File: src/rtl/mem_port_arbiter.sv
// mem_port_arbiter
// Shares one block-wide main-memory port between the I-cache and D-cache
// memory interfaces. One cache is granted at a time. The memory is driven
// from registered copies of the granted request, and mem_ready is routed back
// only to the granted cache. Contention is resolved round-robin. A D-cache
// read that directly follows a completed D-cache write can optionally be
// locked in ahead of the I-cache, which keeps write-back + refill atomic.
//
// Ports:
//   clk, rst_n                     clock, async active-low reset
//   i_mem_read/write/addr/wdata    I-cache request (held until i_mem_ready)
//   i_mem_rdata, i_mem_ready       I-cache response
//   d_mem_read/write/addr/wdata    D-cache request (held until d_mem_ready)
//   d_mem_rdata, d_mem_ready       D-cache response
//   mem_read/write/addr/wdata      registered memory request
//   mem_rdata, mem_ready           memory response
//
// state  | meaning
// IDLE   | no transaction in flight; pick a winner and capture its request
// BUSY_I | I-cache request on the memory port, waiting for mem_ready
// BUSY_D | D-cache request on the memory port, waiting for mem_ready
module mem_port_arbiter #(
    parameter int ADDR_W  = 28,
    parameter int DATA_W  = 128,
    parameter int LOCK_WB = 1
) (
    input  logic              clk,
    input  logic              rst_n,
    input  logic              i_mem_read,
    input  logic              i_mem_write,
    input  logic [ADDR_W-1:0] i_mem_addr,
    input  logic [DATA_W-1:0] i_mem_wdata,
    output logic [DATA_W-1:0] i_mem_rdata,
    output logic              i_mem_ready,
    input  logic              d_mem_read,
    input  logic              d_mem_write,
    input  logic [ADDR_W-1:0] d_mem_addr,
    input  logic [DATA_W-1:0] d_mem_wdata,
    output logic [DATA_W-1:0] d_mem_rdata,
    output logic              d_mem_ready,
    output logic              mem_read,
    output logic              mem_write,
    output logic [ADDR_W-1:0] mem_addr,
    output logic [DATA_W-1:0] mem_wdata,
    input  logic [DATA_W-1:0] mem_rdata,
    input  logic              mem_ready
);

    typedef enum logic [1:0] {
        IDLE   = 2'd0,
        BUSY_I = 2'd1,
        BUSY_D = 2'd2
    } state_t;

    state_t              state_q, state_d;
    logic                last_d_q, last_d_d;   // 1 = D-cache had the last grant
    logic                lock_q, lock_d;
    logic                mem_read_q, mem_read_d;
    logic                mem_write_q, mem_write_d;
    logic [ADDR_W-1:0]   mem_addr_q, mem_addr_d;
    logic [DATA_W-1:0]   mem_wdata_q, mem_wdata_d;

    logic i_req, d_req, pick_d;

    assign i_req = i_mem_read | i_mem_write;
    assign d_req = d_mem_read | d_mem_write;

    // D wins when alone, when locked after its write-back, or when I had the
    // last turn.
    assign pick_d = d_req & (~i_req | lock_q | ~last_d_q);

    always_ff @(posedge clk or negedge rst_n) begin
        if (!rst_n) begin
            state_q     <= IDLE;
            last_d_q    <= 1'b1;
            lock_q      <= 1'b0;
            mem_read_q  <= 1'b0;
            mem_write_q <= 1'b0;
            mem_addr_q  <= '0;
            mem_wdata_q <= '0;
        end else begin
            state_q     <= state_d;
            last_d_q    <= last_d_d;
            lock_q      <= lock_d;
            mem_read_q  <= mem_read_d;
            mem_write_q <= mem_write_d;
            mem_addr_q  <= mem_addr_d;
            mem_wdata_q <= mem_wdata_d;
        end
    end

    always_comb begin
        state_d     = state_q;
        last_d_d    = last_d_q;
        lock_d      = lock_q;
        mem_read_d  = mem_read_q;
        mem_write_d = mem_write_q;
        mem_addr_d  = mem_addr_q;
        mem_wdata_d = mem_wdata_q;
        case (state_q)
            IDLE: begin
                lock_d = 1'b0;
                if (i_req || d_req) begin
                    last_d_d = pick_d;
                    // read+write together is treated as a write
                    if (pick_d) begin
                        state_d     = BUSY_D;
                        mem_write_d = d_mem_write;
                        mem_read_d  = d_mem_read & ~d_mem_write;
                        mem_addr_d  = d_mem_addr;
                        mem_wdata_d = d_mem_wdata;
                    end else begin
                        state_d     = BUSY_I;
                        mem_write_d = i_mem_write;
                        mem_read_d  = i_mem_read & ~i_mem_write;
                        mem_addr_d  = i_mem_addr;
                        mem_wdata_d = i_mem_wdata;
                    end
                end
            end
            BUSY_I, BUSY_D: begin
                if (mem_ready) begin
                    state_d     = IDLE;
                    mem_read_d  = 1'b0;
                    mem_write_d = 1'b0;
                    if (state_q == BUSY_D && mem_write_q && LOCK_WB != 0)
                        lock_d = 1'b1;
                end
            end
            default: begin
                state_d     = IDLE;
                mem_read_d  = 1'b0;
                mem_write_d = 1'b0;
            end
        endcase
    end

    always_comb begin
        i_mem_ready = (state_q == BUSY_I) & mem_ready;
        d_mem_ready = (state_q == BUSY_D) & mem_ready;
    end

    assign i_mem_rdata = mem_rdata;
    assign d_mem_rdata = mem_rdata;
    assign mem_read    = mem_read_q;
    assign mem_write   = mem_write_q;
    assign mem_addr    = mem_addr_q;
    assign mem_wdata   = mem_wdata_q;

endmodule

File: config.mk
export PLATFORM = asap7
export DESIGN_NAME = mem_port_arbiter
export DESIGN_NICKNAME = d
export VERILOG_FILES = /design/src/rtl/mem_port_arbiter.sv
export SDC_FILE = /design/constraint.sdc
export NUM_CORES = 1
export LEC_CHECK = 0
export BUFFER_PORTS_ARGS = -buffer_cell BUFx2_ASAP7_75t_R
export CORE_AREA = 0.8 0.8 28.8 29
export CORNER = BC
export CTS_CLUSTER_SIZE = 24
export DETAILED_ROUTE_END_ITERATION = 6
export DIE_AREA = 0 0 29.6 29.8
export PLACE_DENSITY = 0.5
export RECOVER_POWER = 50
export SYNTH_ARGS = -nofsm -noshare
export SYNTH_HDL_FRONTEND = slang
export SYNTH_SLANG_ARGS = --single-unit
File: constraint.sdc
# times in ps, capacitances in fF
create_clock -name clk -period 200 [get_ports clk]
set_clock_uncertainty 15 [all_clocks]
set_input_delay 10 -clock clk [delete_from_list [all_inputs] [get_ports clk]]
set_output_delay 10 -clock clk [all_outputs]
set_load 5 [all_outputs]
==> results.md, run 1 <==
* Status: finished, violations left
* Failing checks: hold timing, setup timing
* Worst-path maximum fanout at 33
* ANT nets after route at 0
* Final setup violation count at 54
* Hold Fails Final Rpt at 157
* DIE HEIGHT at 29.8 um
* Final Slew Violations at 0
* YS warnings at 1
* Clock transition at path regs at 14 ps
* Gr ovfl total at 0
* CP Capture Type: register
* GRT busiest layer: M2
* Chip width at 29.6 um
* Drt wl/cell at 2.14 um
* Most frequent cell after synthesis: BUFx2
* Rel. slew slack at 69.7%
* CP Launch Type: register
* Yosys top cell by area: DFFASRHQNx1
* Area share of the largest cell type after synthesis at 41.4%
* CORE AREA at 785 um^2
* M2 usage at 13.6%
* Worst Path Required at 230 ps
* Arrival @ worst endpoint at 240 ps
* Hold_ws at -23.5 ps
* # IOs at 863
* Final WS setup at -10.3 ps
* Row cnt at 104
* #FFs+latches synth at 162
* Setup TNS at -215 ps
* Clock Path Buffers at 2
* Ys flop type: DFFASRHQNx1
* Clk root buf: BUFx8
* Register area share after synthesis at 41.4%
* Cell variety after synth at 26
* Crit path kind: register to register
* Final WL at 5.68 mm
* Die area at 882 um^2
* Post-Place Setup Slack at -11.8 ps
* Hold Crit Class: input pin to register
* Worst skew pair latency at 64 ps
* Initial core utilization at 18.9%
* Period utilization at 105%
* Syn Std Cell Area at 148 um^2
* Overall Global Routing Usage at 6.47%
* Vias at 15.9k
* First-pass GRT wire length at 7.11 mm
* CTS tree: done
* CTS sink count at 162
* # diodes at 0
* Asr flop ratio synth at 100%
* Slew @ Worst Pin at 96.9 ps
* Fin nets at 2825
* Cell count after synthesis at 1155
* DR iter-0 viols at 317
* CTS buffer count at 17
* Largest net degree at the start of global routing at 49
* Area contributors post-synth: DFFASRHQNx1, OA22x2, BUFx2
* RSZ-0062 raised after global routing: yes
* H-Tree Depth at 4
* M4 Use GR at 3.10%
* Number of global-route vias before repair at 13.2k
* Peak supply drop at 11000 uV
* Post-synth top cells: BUFx2, INVx1, DFFASRHQNx1
* Port Buffers at 478
* GPL Wtd Cong at 0.570
* Vias per cell at 6.00
* Routing usage on M3 at 12.0%
* Leakage power at 136 nW
* Max-Cap Viols at 0
* Power per Cell Area at 42500 nW/um^2
* Remaining DRCs at 0
* Dpl hpwl at 3.49 mm
* Layout area overhead at 72.5%
* Share of cells above drive strength 1 at 72.4%
* Highest Clock Rate at 4760 MHz
* Average size of a mapped cell at 0.128 um^2
* DR pass1 iterations at 4
* Min Tclk post-route at 210 ps
[logic make-up after synthesis]
kind of cell           share of synthesized area, %
XOR/XNOR                                      0.108
AO/OA/AOI/OAI                                  25.4
buffers and inverters                          22.5
flip-flops                                     41.4
other                                        0.0295
AND/OR/NAND/NOR                                10.5
[layout by cell type (no fill, tap or decap), types with 18 or more instances in the layout]
cell type | netlist | routed
BUFx3 | 5 | 29
BUFx6f | 27 | 22
DFFASRHQNx1 | 162 | 162
BUFx2 | 293 | 1286
OA22x2 | 156 | 156
BUFx16f | 0 | 22
AO21x1 | 159 | 159
AND2x2 | 161 | 130
BUFx12f | 1 | 18
AND2x4 | 0 | 31
TIEHIx1 | 1 | 162
INVx1 | 165 | 164
[worst max-delay path: stages (launching register included)]
cell and delay, ps:
DFFASRHQNx1 46, INVx1 14, OA31x2 26, BUFx6f 19, BUFx12f 17, AO21x1 22
OA22x2 16
[power by group]
group	internal, W	switching, W
clock network	0.000842	0.000657
logic	0.00345	0.00346
registers	0.00227	0.000191
[sequential cells by signal, summed over array words and instances (netlist names)]
signal	cells
mem_write	1
mem_wdata	128
mem_addr	28
lock_q	1
state_q	2
mem_read	1
last_d_q	1
[path summary, 6_finish.rpt]
check / start / to / slack [ps] / cells past startpoint
hold reg to reg: mem_read$_DFFE_PN0P_ / mem_read$_DFFE_PN0P_ / 34 / 2
setup / recovery: lock_q$_DFFE_PN0P_ / mem_wdata[1]$_DFFE_PN0P_ / -10 / 6
hold / removal: d_mem_wdata[89] / mem_wdata[89]$_DFFE_PN0P_ / -24 / 5
min in group asynchronous: rst_n / mem_wdata[43]$_DFFE_PN0P_ / 6 / 6
setup reg to reg: lock_q$_DFFE_PN0P_ / mem_wdata[1]$_DFFE_PN0P_ / -10 / 6
max in group asynchronous: rst_n / mem_addr[18]$_DFFE_PN0P_ / 97 / 7
[timing repair]
item | in CTS | in global routing
hold buffers | 365 | 443
cloned | 2 | 18
setup endpoints to repair | 87 | 130
hold endpoints to repair | 312 | 158
setup buffers | 11 | 12
resized for setup | 16 | 92
pin swaps | 8 | 73
[stage by stage]
step | std cells | hold slack (ps) | instance area [um^2] | power (W) | util (%)
after CTS | 2182 | -50.4 | 215 | 0.0102 | 27.4
after global placement | 1772 | 5.15 | 178 | 0.00824 | 22.6
after detailed placement | 1772 | 5.15 | 178 | 0.00825 | 22.6
after global routing | 2652 | -27.5 | 256 | 0.0112 | 32.6
after floorplan | 1316 | -30.8 | 155 | 0.00728 | -
final | 2652 | -23.5 | 256 | 0.0109 | 32.6
[cell type report]
cell class / count / area, um^2
well taps: 261 / 7.61
repair buffers: 1370 / 108
tie cells: 162 / 7.09
multi-input cells: 500 / 55.5
clock inverters: 15 / 3.35
fillers: 3272 / 530
clock buffers: 17 / 5.31
inverters: 165 / 7.23
flip-flops and latches: 162 / 61.4
[layer usage]
layer	vias up	routed length, um
M7	-	0
M6	2	97
M5	182	324
M4	463	715
M3	1347	2610
M2	8147	1930
M1	5763	-
Power figures use the tool's default switching activity.
==> run 2, diff against run 1 <==
--- a/config.mk
+++ b/config.mk
@@ -11,7 +11,7 @@
 export CTS_CLUSTER_SIZE = 24
 export DETAILED_ROUTE_END_ITERATION = 6
 export DIE_AREA = 0 0 29.6 29.8
-export PLACE_DENSITY = 0.5
+export GPL_ROUTABILITY_DRIVEN = 1
 export RECOVER_POWER = 50
 export SYNTH_ARGS = -nofsm -noshare
 export SYNTH_HDL_FRONTEND = slang
==> run 2 against run 1 <==
Compared with the run above:
- combinational power increased by 10%
- largest power group unchanged
- sequential power hardly changed
- the run still ends with hold timing, setup timing unresolved
- setup slack got worse by 8.1 ps
- hold slack improved by 6.8 ps
- non-clock buffer count grew 71
- utilization grew 0.98 points
- total power rose by 6.2%
==> results.md, run 2 (synthesized netlist as in run 1, its figures left out) <==
* Status: finished, violations left
* Failing checks: hold timing, setup timing
* Inst Count DP at 1786 (+0.79%)
* Most frequent cells in the layout: BUFx2, INVx1, DFFASRHQNx1, TIEHIx1, AO21x1
* CORE AREA at 785 um^2 (unchanged)
* Hold Fails Final Rpt at 152 (-3.2%)
* Rel. slew slack at 61.6% (-8.1 points)
* Overall Power at 0.0115 W (+6.2%)
* Vias per cell at 6.12 (+2.1%)
* CTS sink count at 162 (unchanged)
* Final setup violation count at 149 (+180%)
* Highest Clock Rate at 4580 MHz (-3.7%)
* Share of cells above drive strength 1 at 73.3% (+0.87 points)
* Max FFs per register at 128 (unchanged)
* Arrival @ worst endpoint at 250 ps (+10 ps)
* Layout area overhead at 77.6%
* Max-Cap Viols at 0 (unchanged)
* GPL Wtd Cong at 0.587 (+2.9%)
* DR pass1 iterations at 4 (unchanged)
* First-pass GRT wire length at 7.21 mm (+1.3%)
* H-Tree Depth at 4 (unchanged)
* Crit path kind: register to register
* # diodes at 0 (unchanged)
* Power per Cell Area at 43800 nW/um^2 (+3.1%)
* ANT nets after route at 0 (unchanged)
* Overall Global Routing Usage at 6.52% (+0.042 points)
* Dpl hpwl at 3.46 mm (-0.74%)
* Clock Path Buffers at 2 (unchanged)
* Peak supply drop at 10000 uV (-8.6%)
* Largest net degree at the start of global routing at 37 (-24%)
* CTS tree: done
* Fin nets at 2896 (+2.5%)
* Non-filler cells, final at 2722 (+2.6%)
* Clock transition at path regs at 13 ps (about the same)
* Worst-path maximum fanout at 6 (-82%)
* Worst Path Required at 232 ps (+2 ps)
* Gr ovfl total at 0 (unchanged)
* Hold_ws at -16.7 ps (+6.83 ps)
* CP Launch Type: register
* Die area at 882 um^2 (unchanged)
* Setup TNS at -1288 ps (-1073 ps)
* Final Slew Violations at 0 (unchanged)
* Fillers at 2992 (-8.6%)
* Vias at 16.7k (+4.8%)
* Clk root buf: BUFx8
* Worst skew pair latency at 63 ps (about the same)
* Drt wl/cell at 2.26 um (+5.3%)
* Final WS setup at -18.3 ps (-8.06 ps)
* RSZ-0062 raised after global routing: yes
* Period utilization at 109% (+4.0 points)
* # IOs at 863 (unchanged)
* Chip width at 29.6 um (unchanged)
* CTS buffer count at 17 (unchanged)
* Initial core utilization at 18.9% (unchanged)
* Leakage power at 145 nW (+6.0%)
* DR iter-0 viols at 228 (-28%)
* Min Tclk post-route at 218 ps (+8.06 ps)
* Port Buffers at 478 (unchanged)
* Final WL at 6.14 mm (+8.1%)
* CP Capture Type: register
* DIE HEIGHT at 29.8 um (unchanged)
* Number of global-route vias before repair at 13.6k (+3.0%)
* Row cnt at 104 (unchanged)
* Most common cell after layout, fill and taps aside: BUFx2
* Remaining DRCs at 0 (unchanged)
* Hold Crit Class: input pin to register
* Slew @ Worst Pin at 123 ps (+25.9 ps)
-- run 2: final timing paths --
| path | from | to | slack (ps) | cells past startpoint |
|---|---|---|---|---|
| worst max-delay path | lock_q$_DFFE_PN0P_ | mem_wdata[19]$_DFFE_PN0P_ | -18 | 8 |
| worst min-delay path | d_mem_wdata[127] | mem_wdata[127]$_DFFE_PN0P_ | -17 | 5 |
| worst max register to register | lock_q$_DFFE_PN0P_ | mem_wdata[19]$_DFFE_PN0P_ | -18 | 8 |
| worst min register to register | mem_wdata[46]$_DFFE_PN0P_ | mem_wdata[46]$_DFFE_PN0P_ | 34 | 2 |
| max in group asynchronous | rst_n | mem_wdata[68]$_DFFE_PN0P_ | 58 | 8 |
| min in group asynchronous | rst_n | mem_wdata[12]$_DFFE_PN0P_ | 28 | 7 |
-- run 2: through the flow --
| stage | worst slack, ps | cell area (um^2) | util (%) |
|---|---|---|---|
| finish | -18.3 | 263 | 33.5 |
| global placement | -11.7 | 179 | 22.8 |
| global route | -23.2 | 263 | 33.5 |
| detailed placement | -15.1 | 179 | 22.8 |
| floorplan | 9.38 | 155 | - |
| CTS | -11.0 | 220 | 27.9 |
-- run 2: layout make-up --
type	count	area [um^2]	area share (%)
Timing Repair Buffer	1441	118	44.8
Inverter	165	7.26	2.76
Tap cell	261	7.61	2.89
Clock inverter	10	0.904	0.343
Multi-Input combinational cell	500	55.5	21.1
Clock buffer	21	5.80	2.20
Tie cell	162	7.09	2.69
Sequential cell	162	61.4	23.3
-- run 2: repair_timing --
item	4_1_cts	5_1_grt
cloned	12	19
endpoints found under the hold margin	323	156
setup buffers	13	45
pin swaps	7	40
endpoints found under the setup margin	132	159
hold buffers	371	454
gates resized for setup	79	106
-- run 2: critical path: stages, from the launching register on --
cell and delay, ps:
DFFASRHQNx1 46, INVx2 11, OA31x2 24, BUFx6f 15
BUFx12f 13, BUFx12f 18, BUFx12f 14, AO21x1 15
OA22x2 17
-- run 2: metal layers --
layer	wire length, um	up-vias	track usage [%]
M1	-	5904	-
M4	842	504	3.01
M7	0	-	0
M6	98	4	1.34
M3	2970	1625	12.6
M2	1870	8448	13.1
M5	364	181	2.58
-- run 2: power breakdown --
| group | leakage, nW | total, W | internal [W] | switching [W] |
|---|---|---|---|---|
| Sequential | 19.6 | 0.00247 | 0.00227 | 0.000202 |
| Clock | 6.45 | 0.00145 | 0.000858 | 0.000594 |
| Combinational | 119 | 0.00762 | 0.00395 | 0.00367 |
==> run 3, diff against run 2 <==
--- a/config.mk
+++ b/config.mk
@@ -5,12 +5,13 @@
 export SDC_FILE = /design/constraint.sdc
 export NUM_CORES = 1
 export LEC_CHECK = 0
+export ABC_AREA = 1
 export BUFFER_PORTS_ARGS = -buffer_cell BUFx2_ASAP7_75t_R
-export CORE_AREA = 0.8 0.8 28.8 29
+export CORE_AREA = 0.8 0.8 28.6 28.8
 export CORNER = BC
 export CTS_CLUSTER_SIZE = 24
 export DETAILED_ROUTE_END_ITERATION = 6
-export DIE_AREA = 0 0 29.6 29.8
+export DIE_AREA = 0 0 29.4 29.6
 export GPL_ROUTABILITY_DRIVEN = 1
 export RECOVER_POWER = 50
 export SYNTH_ARGS = -nofsm -noshare
==> run 3 against run 2 <==
Compared with the run above:
- critical endpoint is now mem_wdata[65]$_DFFE_PN0P_
- cell count up 7.6%
- total power is 1.2% lower
- flip-flop and latch count is the same
- utilization up 2.2 points
- largest cell class unchanged
- via count grew 4.1%
- the flow still finishes with violations (hold timing, setup timing)
- combinational power decreased by 3.1%
==> results.md, run 3 <==
* Port Buffers at 478 (unchanged)
* Largest net degree at the start of global routing at 21 (-43%)
* Asr flop ratio synth at 100% (unchanged)
* Yosys top cell by area: DFFASRHQNx1
* Drt wl/cell at 2.11 um (-6.3%)
* Die area at 870 um^2 (-1.3%)
* Remaining DRCs at 0 (unchanged)
* # diodes at 0 (unchanged)
* Final Slew Violations at 0 (unchanged)
* Chip width at 29.4 um (-0.68%)
* Overall Global Routing Usage at 7.22% (+0.70 points)
* M2 wire length at 1.89 mm (+0.91%)
* CTS tree: done
* M4 wire length at 829 um (-1.5%)
* Number of global-route vias before repair at 14.4k (+5.7%)
* Dpl hpwl at 3.97 mm (+15%)
* Power per Cell Area at 41400 nW/um^2 (-5.5%)
* CP Launch Type: register
* Vias at 17.4k (+4.1%)
* Cell count after synthesis at 1321 (+14%)
* CP Capture Type: register
* H-Tree Depth at 4 (unchanged)
* First-pass GRT wire length at 7.75 mm (+7.6%)
* DR iter-0 viols at 196 (-14%)
* Peak supply drop at 13400 uV (+34%)
* Overall Power at 0.0114 W (-1.2%)
* Syn Std Cell Area at 160 um^2 (+8.0%)
* Area contributors post-synth: DFFASRHQNx1, OAI21x1, BUFx2
* Final setup violation count at 120 (-19%)
* Worst skew pair latency at 64 ps (about the same)
* CP max stage cell: DFFASRHQNx1
* Most frequent cell after synthesis: BUFx2
* RSZ-0062 raised after global routing: yes
* Max-Cap Viols at 0 (unchanged)
* Crit path top cell by count: BUFx12f
* Clock transition at path regs at 12 ps (about the same)
* Clock Path Buffers at 2 (unchanged)
* Inst Count DP at 1984 (+11%)
* Hold Crit Class: input pin to register
* Row cnt at 103 (-0.96%)
* Hold Fails Final Rpt at 142 (-6.6%)
* Rel. slew slack at 72.5% (+11 points)
* Cell variety after synth at 23 (-12%)
* #FFs+latches synth at 162 (unchanged)
* ANT nets after route at 0 (unchanged)
* Ys flop type: DFFASRHQNx1
* Hold_ws at -33.7 ps (-17.0 ps)
* Highest Clock Rate at 4760 MHz (+3.9%)
* Register area share after synthesis at 38.4% (-3.1 points)
* CORE AREA at 772 um^2 (-1.7%)
* Average size of a mapped cell at 0.121 um^2 (-5.6%)
* Slew @ Worst Pin at 88.0 ps (-34.8 ps)
* Non-filler cells, final at 2930 (+7.6%)
* Period utilization at 105% (-4.1 points)
* Most common cell after layout, fill and taps aside: BUFx2
* Most frequent cells in the layout: BUFx2, OAI21x1, NAND2x1
* Critical-path cell list: BUFx3 > NAND2x2 > AOI21x1 > INVx4 > BUFx12f > BUFx12f > NAND2x1 > OAI21x1
* Initial core utilization at 20.7% (+1.9 points)
* Max FFs per register at 128 (unchanged)
* Arrival @ worst endpoint at 250 ps (about the same)
* Layout area overhead at 72.1%
* CTS sink count at 162 (unchanged)
* Crit path kind: register to register
* Slowest stage delay, CP at 43 ps (-3 ps)
* Worst Path Required at 240 ps (+8 ps)
* Share of cells above drive strength 1 at 57.6% (-16 points)
* DR pass1 iterations at 4 (unchanged)
* DR WL M3 at 2.92 mm (-1.7%)
* Final WS setup at -10.1 ps (+8.25 ps)
* Vias per cell at 5.92 (-3.2%)
* Clk root buf: BUFx8
* Gr ovfl total at 0 (unchanged)
* Fin nets at 3106 (+7.3%)
* Status: finished, violations left
* # IOs at 863 (unchanged)
* YS warnings at 1 (unchanged)
* Min Tclk post-route at 210 ps (-8.25 ps)
* Final WL at 6.20 mm (+0.88%)
* Worst-path maximum fanout at 14 (+8)
* Area share of the largest cell type after synthesis at 38.4% (-3.1 points)
* CTS buffer count at 17 (unchanged)
* Leakage power at 141 nW (-2.2%)
* GPL Wtd Cong at 0.585 (-0.32%)
* DIE HEIGHT at 29.6 um (-0.67%)
* Failing checks: hold timing, setup timing
* Post-synth top cells: BUFx2, OAI21x1, NAND2x1
run 3: cell types whose count changed after synthesis, moves of 25 or more:
cell	before	now
OAI21x1	0	264
NAND2x1	1	190
AND2x2	161	1
NOR2x1	4	162
AO21x1	159	3
OA22x2	156	0
AOI21x1	0	34
BUFx6f	27	2
run 3: per-layer routing:
metal	vias to the layer above	GRT usage (%)	part of all wire [%]
M2	8764	15.6	30
M5	219	2.14	6.4
M4	524	3.16	13
M7	-	0	0.016
M1	6294	-	-
M3	1546	13.3	47
M6	10	2.27	2.7
run 3: final timing paths:
| check | startpoint | to | slack [ps] | cells after the start |
|---|---|---|---|---|
| min in group asynchronous | rst_n | mem_wdata[25]$_DFFE_PN0P_ | 6 | 6 |
| max reg2reg | state_q[0]$_DFFE_PN0P_ | mem_wdata[65]$_DFFE_PN0P_ | -10 | 8 |
| min reg2reg | mem_read$_DFFE_PN0P_ | mem_read$_DFFE_PN0P_ | 31 | 3 |
| max in group asynchronous | rst_n | mem_wdata[99]$_DFFE_PN0P_ | 105 | 7 |
| min | d_mem_addr[12] | mem_addr[12]$_DFFE_PN0P_ | -34 | 5 |
| max | state_q[0]$_DFFE_PN0P_ | mem_wdata[65]$_DFFE_PN0P_ | -10 | 8 |
run 3: worst max-delay path: cells and delay by family, from the launching register on:
family | cells | cell delay (ps)
AOI/OAI and AO/OA | 2 | 36
buffers and inverters | 4 | 66
and+or+nand+nor | 2 | 23
DFF | 1 | 43
run 3: timing repair:
action                                  in CTS  in global routing
gates cloned                                 5                  2
endpoints found under the setup margin     138                158
endpoints found under the hold margin      323                158
setup buffers                               10                  0
gates resized for setup                     77                  4
hold buffers                               408                489
pin swaps                                   14                  3
run 3: cell type report:
type	instances	area (um^2)
inverter	179	8.11
multi-input combinational	660	67.8
fill	3090	496
tap	258	7.52
timing repair buffer	1477	116
tie	162	7.09
clock inverter	10	1.43
clock buffer	22	6.47
sequential	162	61.4
run 3: where the power goes:
group | internal (W) | switching, W | total (W)
Combinational | 0.00284 | 0.00454 | 0.00738
Clock | 0.000972 | 0.000616 | 0.00159
Sequential | 0.00219 | 0.000245 | 0.00244
Total | 0.00600 | 0.00541 | 0.0114
run 3: cell families (layout without fill, tap and decap cells):
logic type | count (synthesis) | count (layout) | share of synthesized area, %
flip-flops | 162 | 162 | 38.4
other | 1 | 162 | 0.0273
AND/OR/NAND/NOR | 358 | 358 | 19.7
AO/OA/AOI/OAI | 302 | 302 | 22.0
buffers and inverters | 498 | 1688 | 20.0
run 3: metrics by stage:
stage               TNS [ps]  utilization, %  cell area [um^2]  setup slack, ps  hold slack, ps
floorplan                  0               -               167             2.48           -30.8
global placement       -41.9            25.4               196            -5.84            5.15
detailed placement     -10.7            25.4               196            -1.47            5.15
CTS                     -516            31.1               240            -7.05           -60.9
global route           -1966            35.7               276            -22.1           -39.1
finish                  -458            35.7               276            -10.1           -33.7
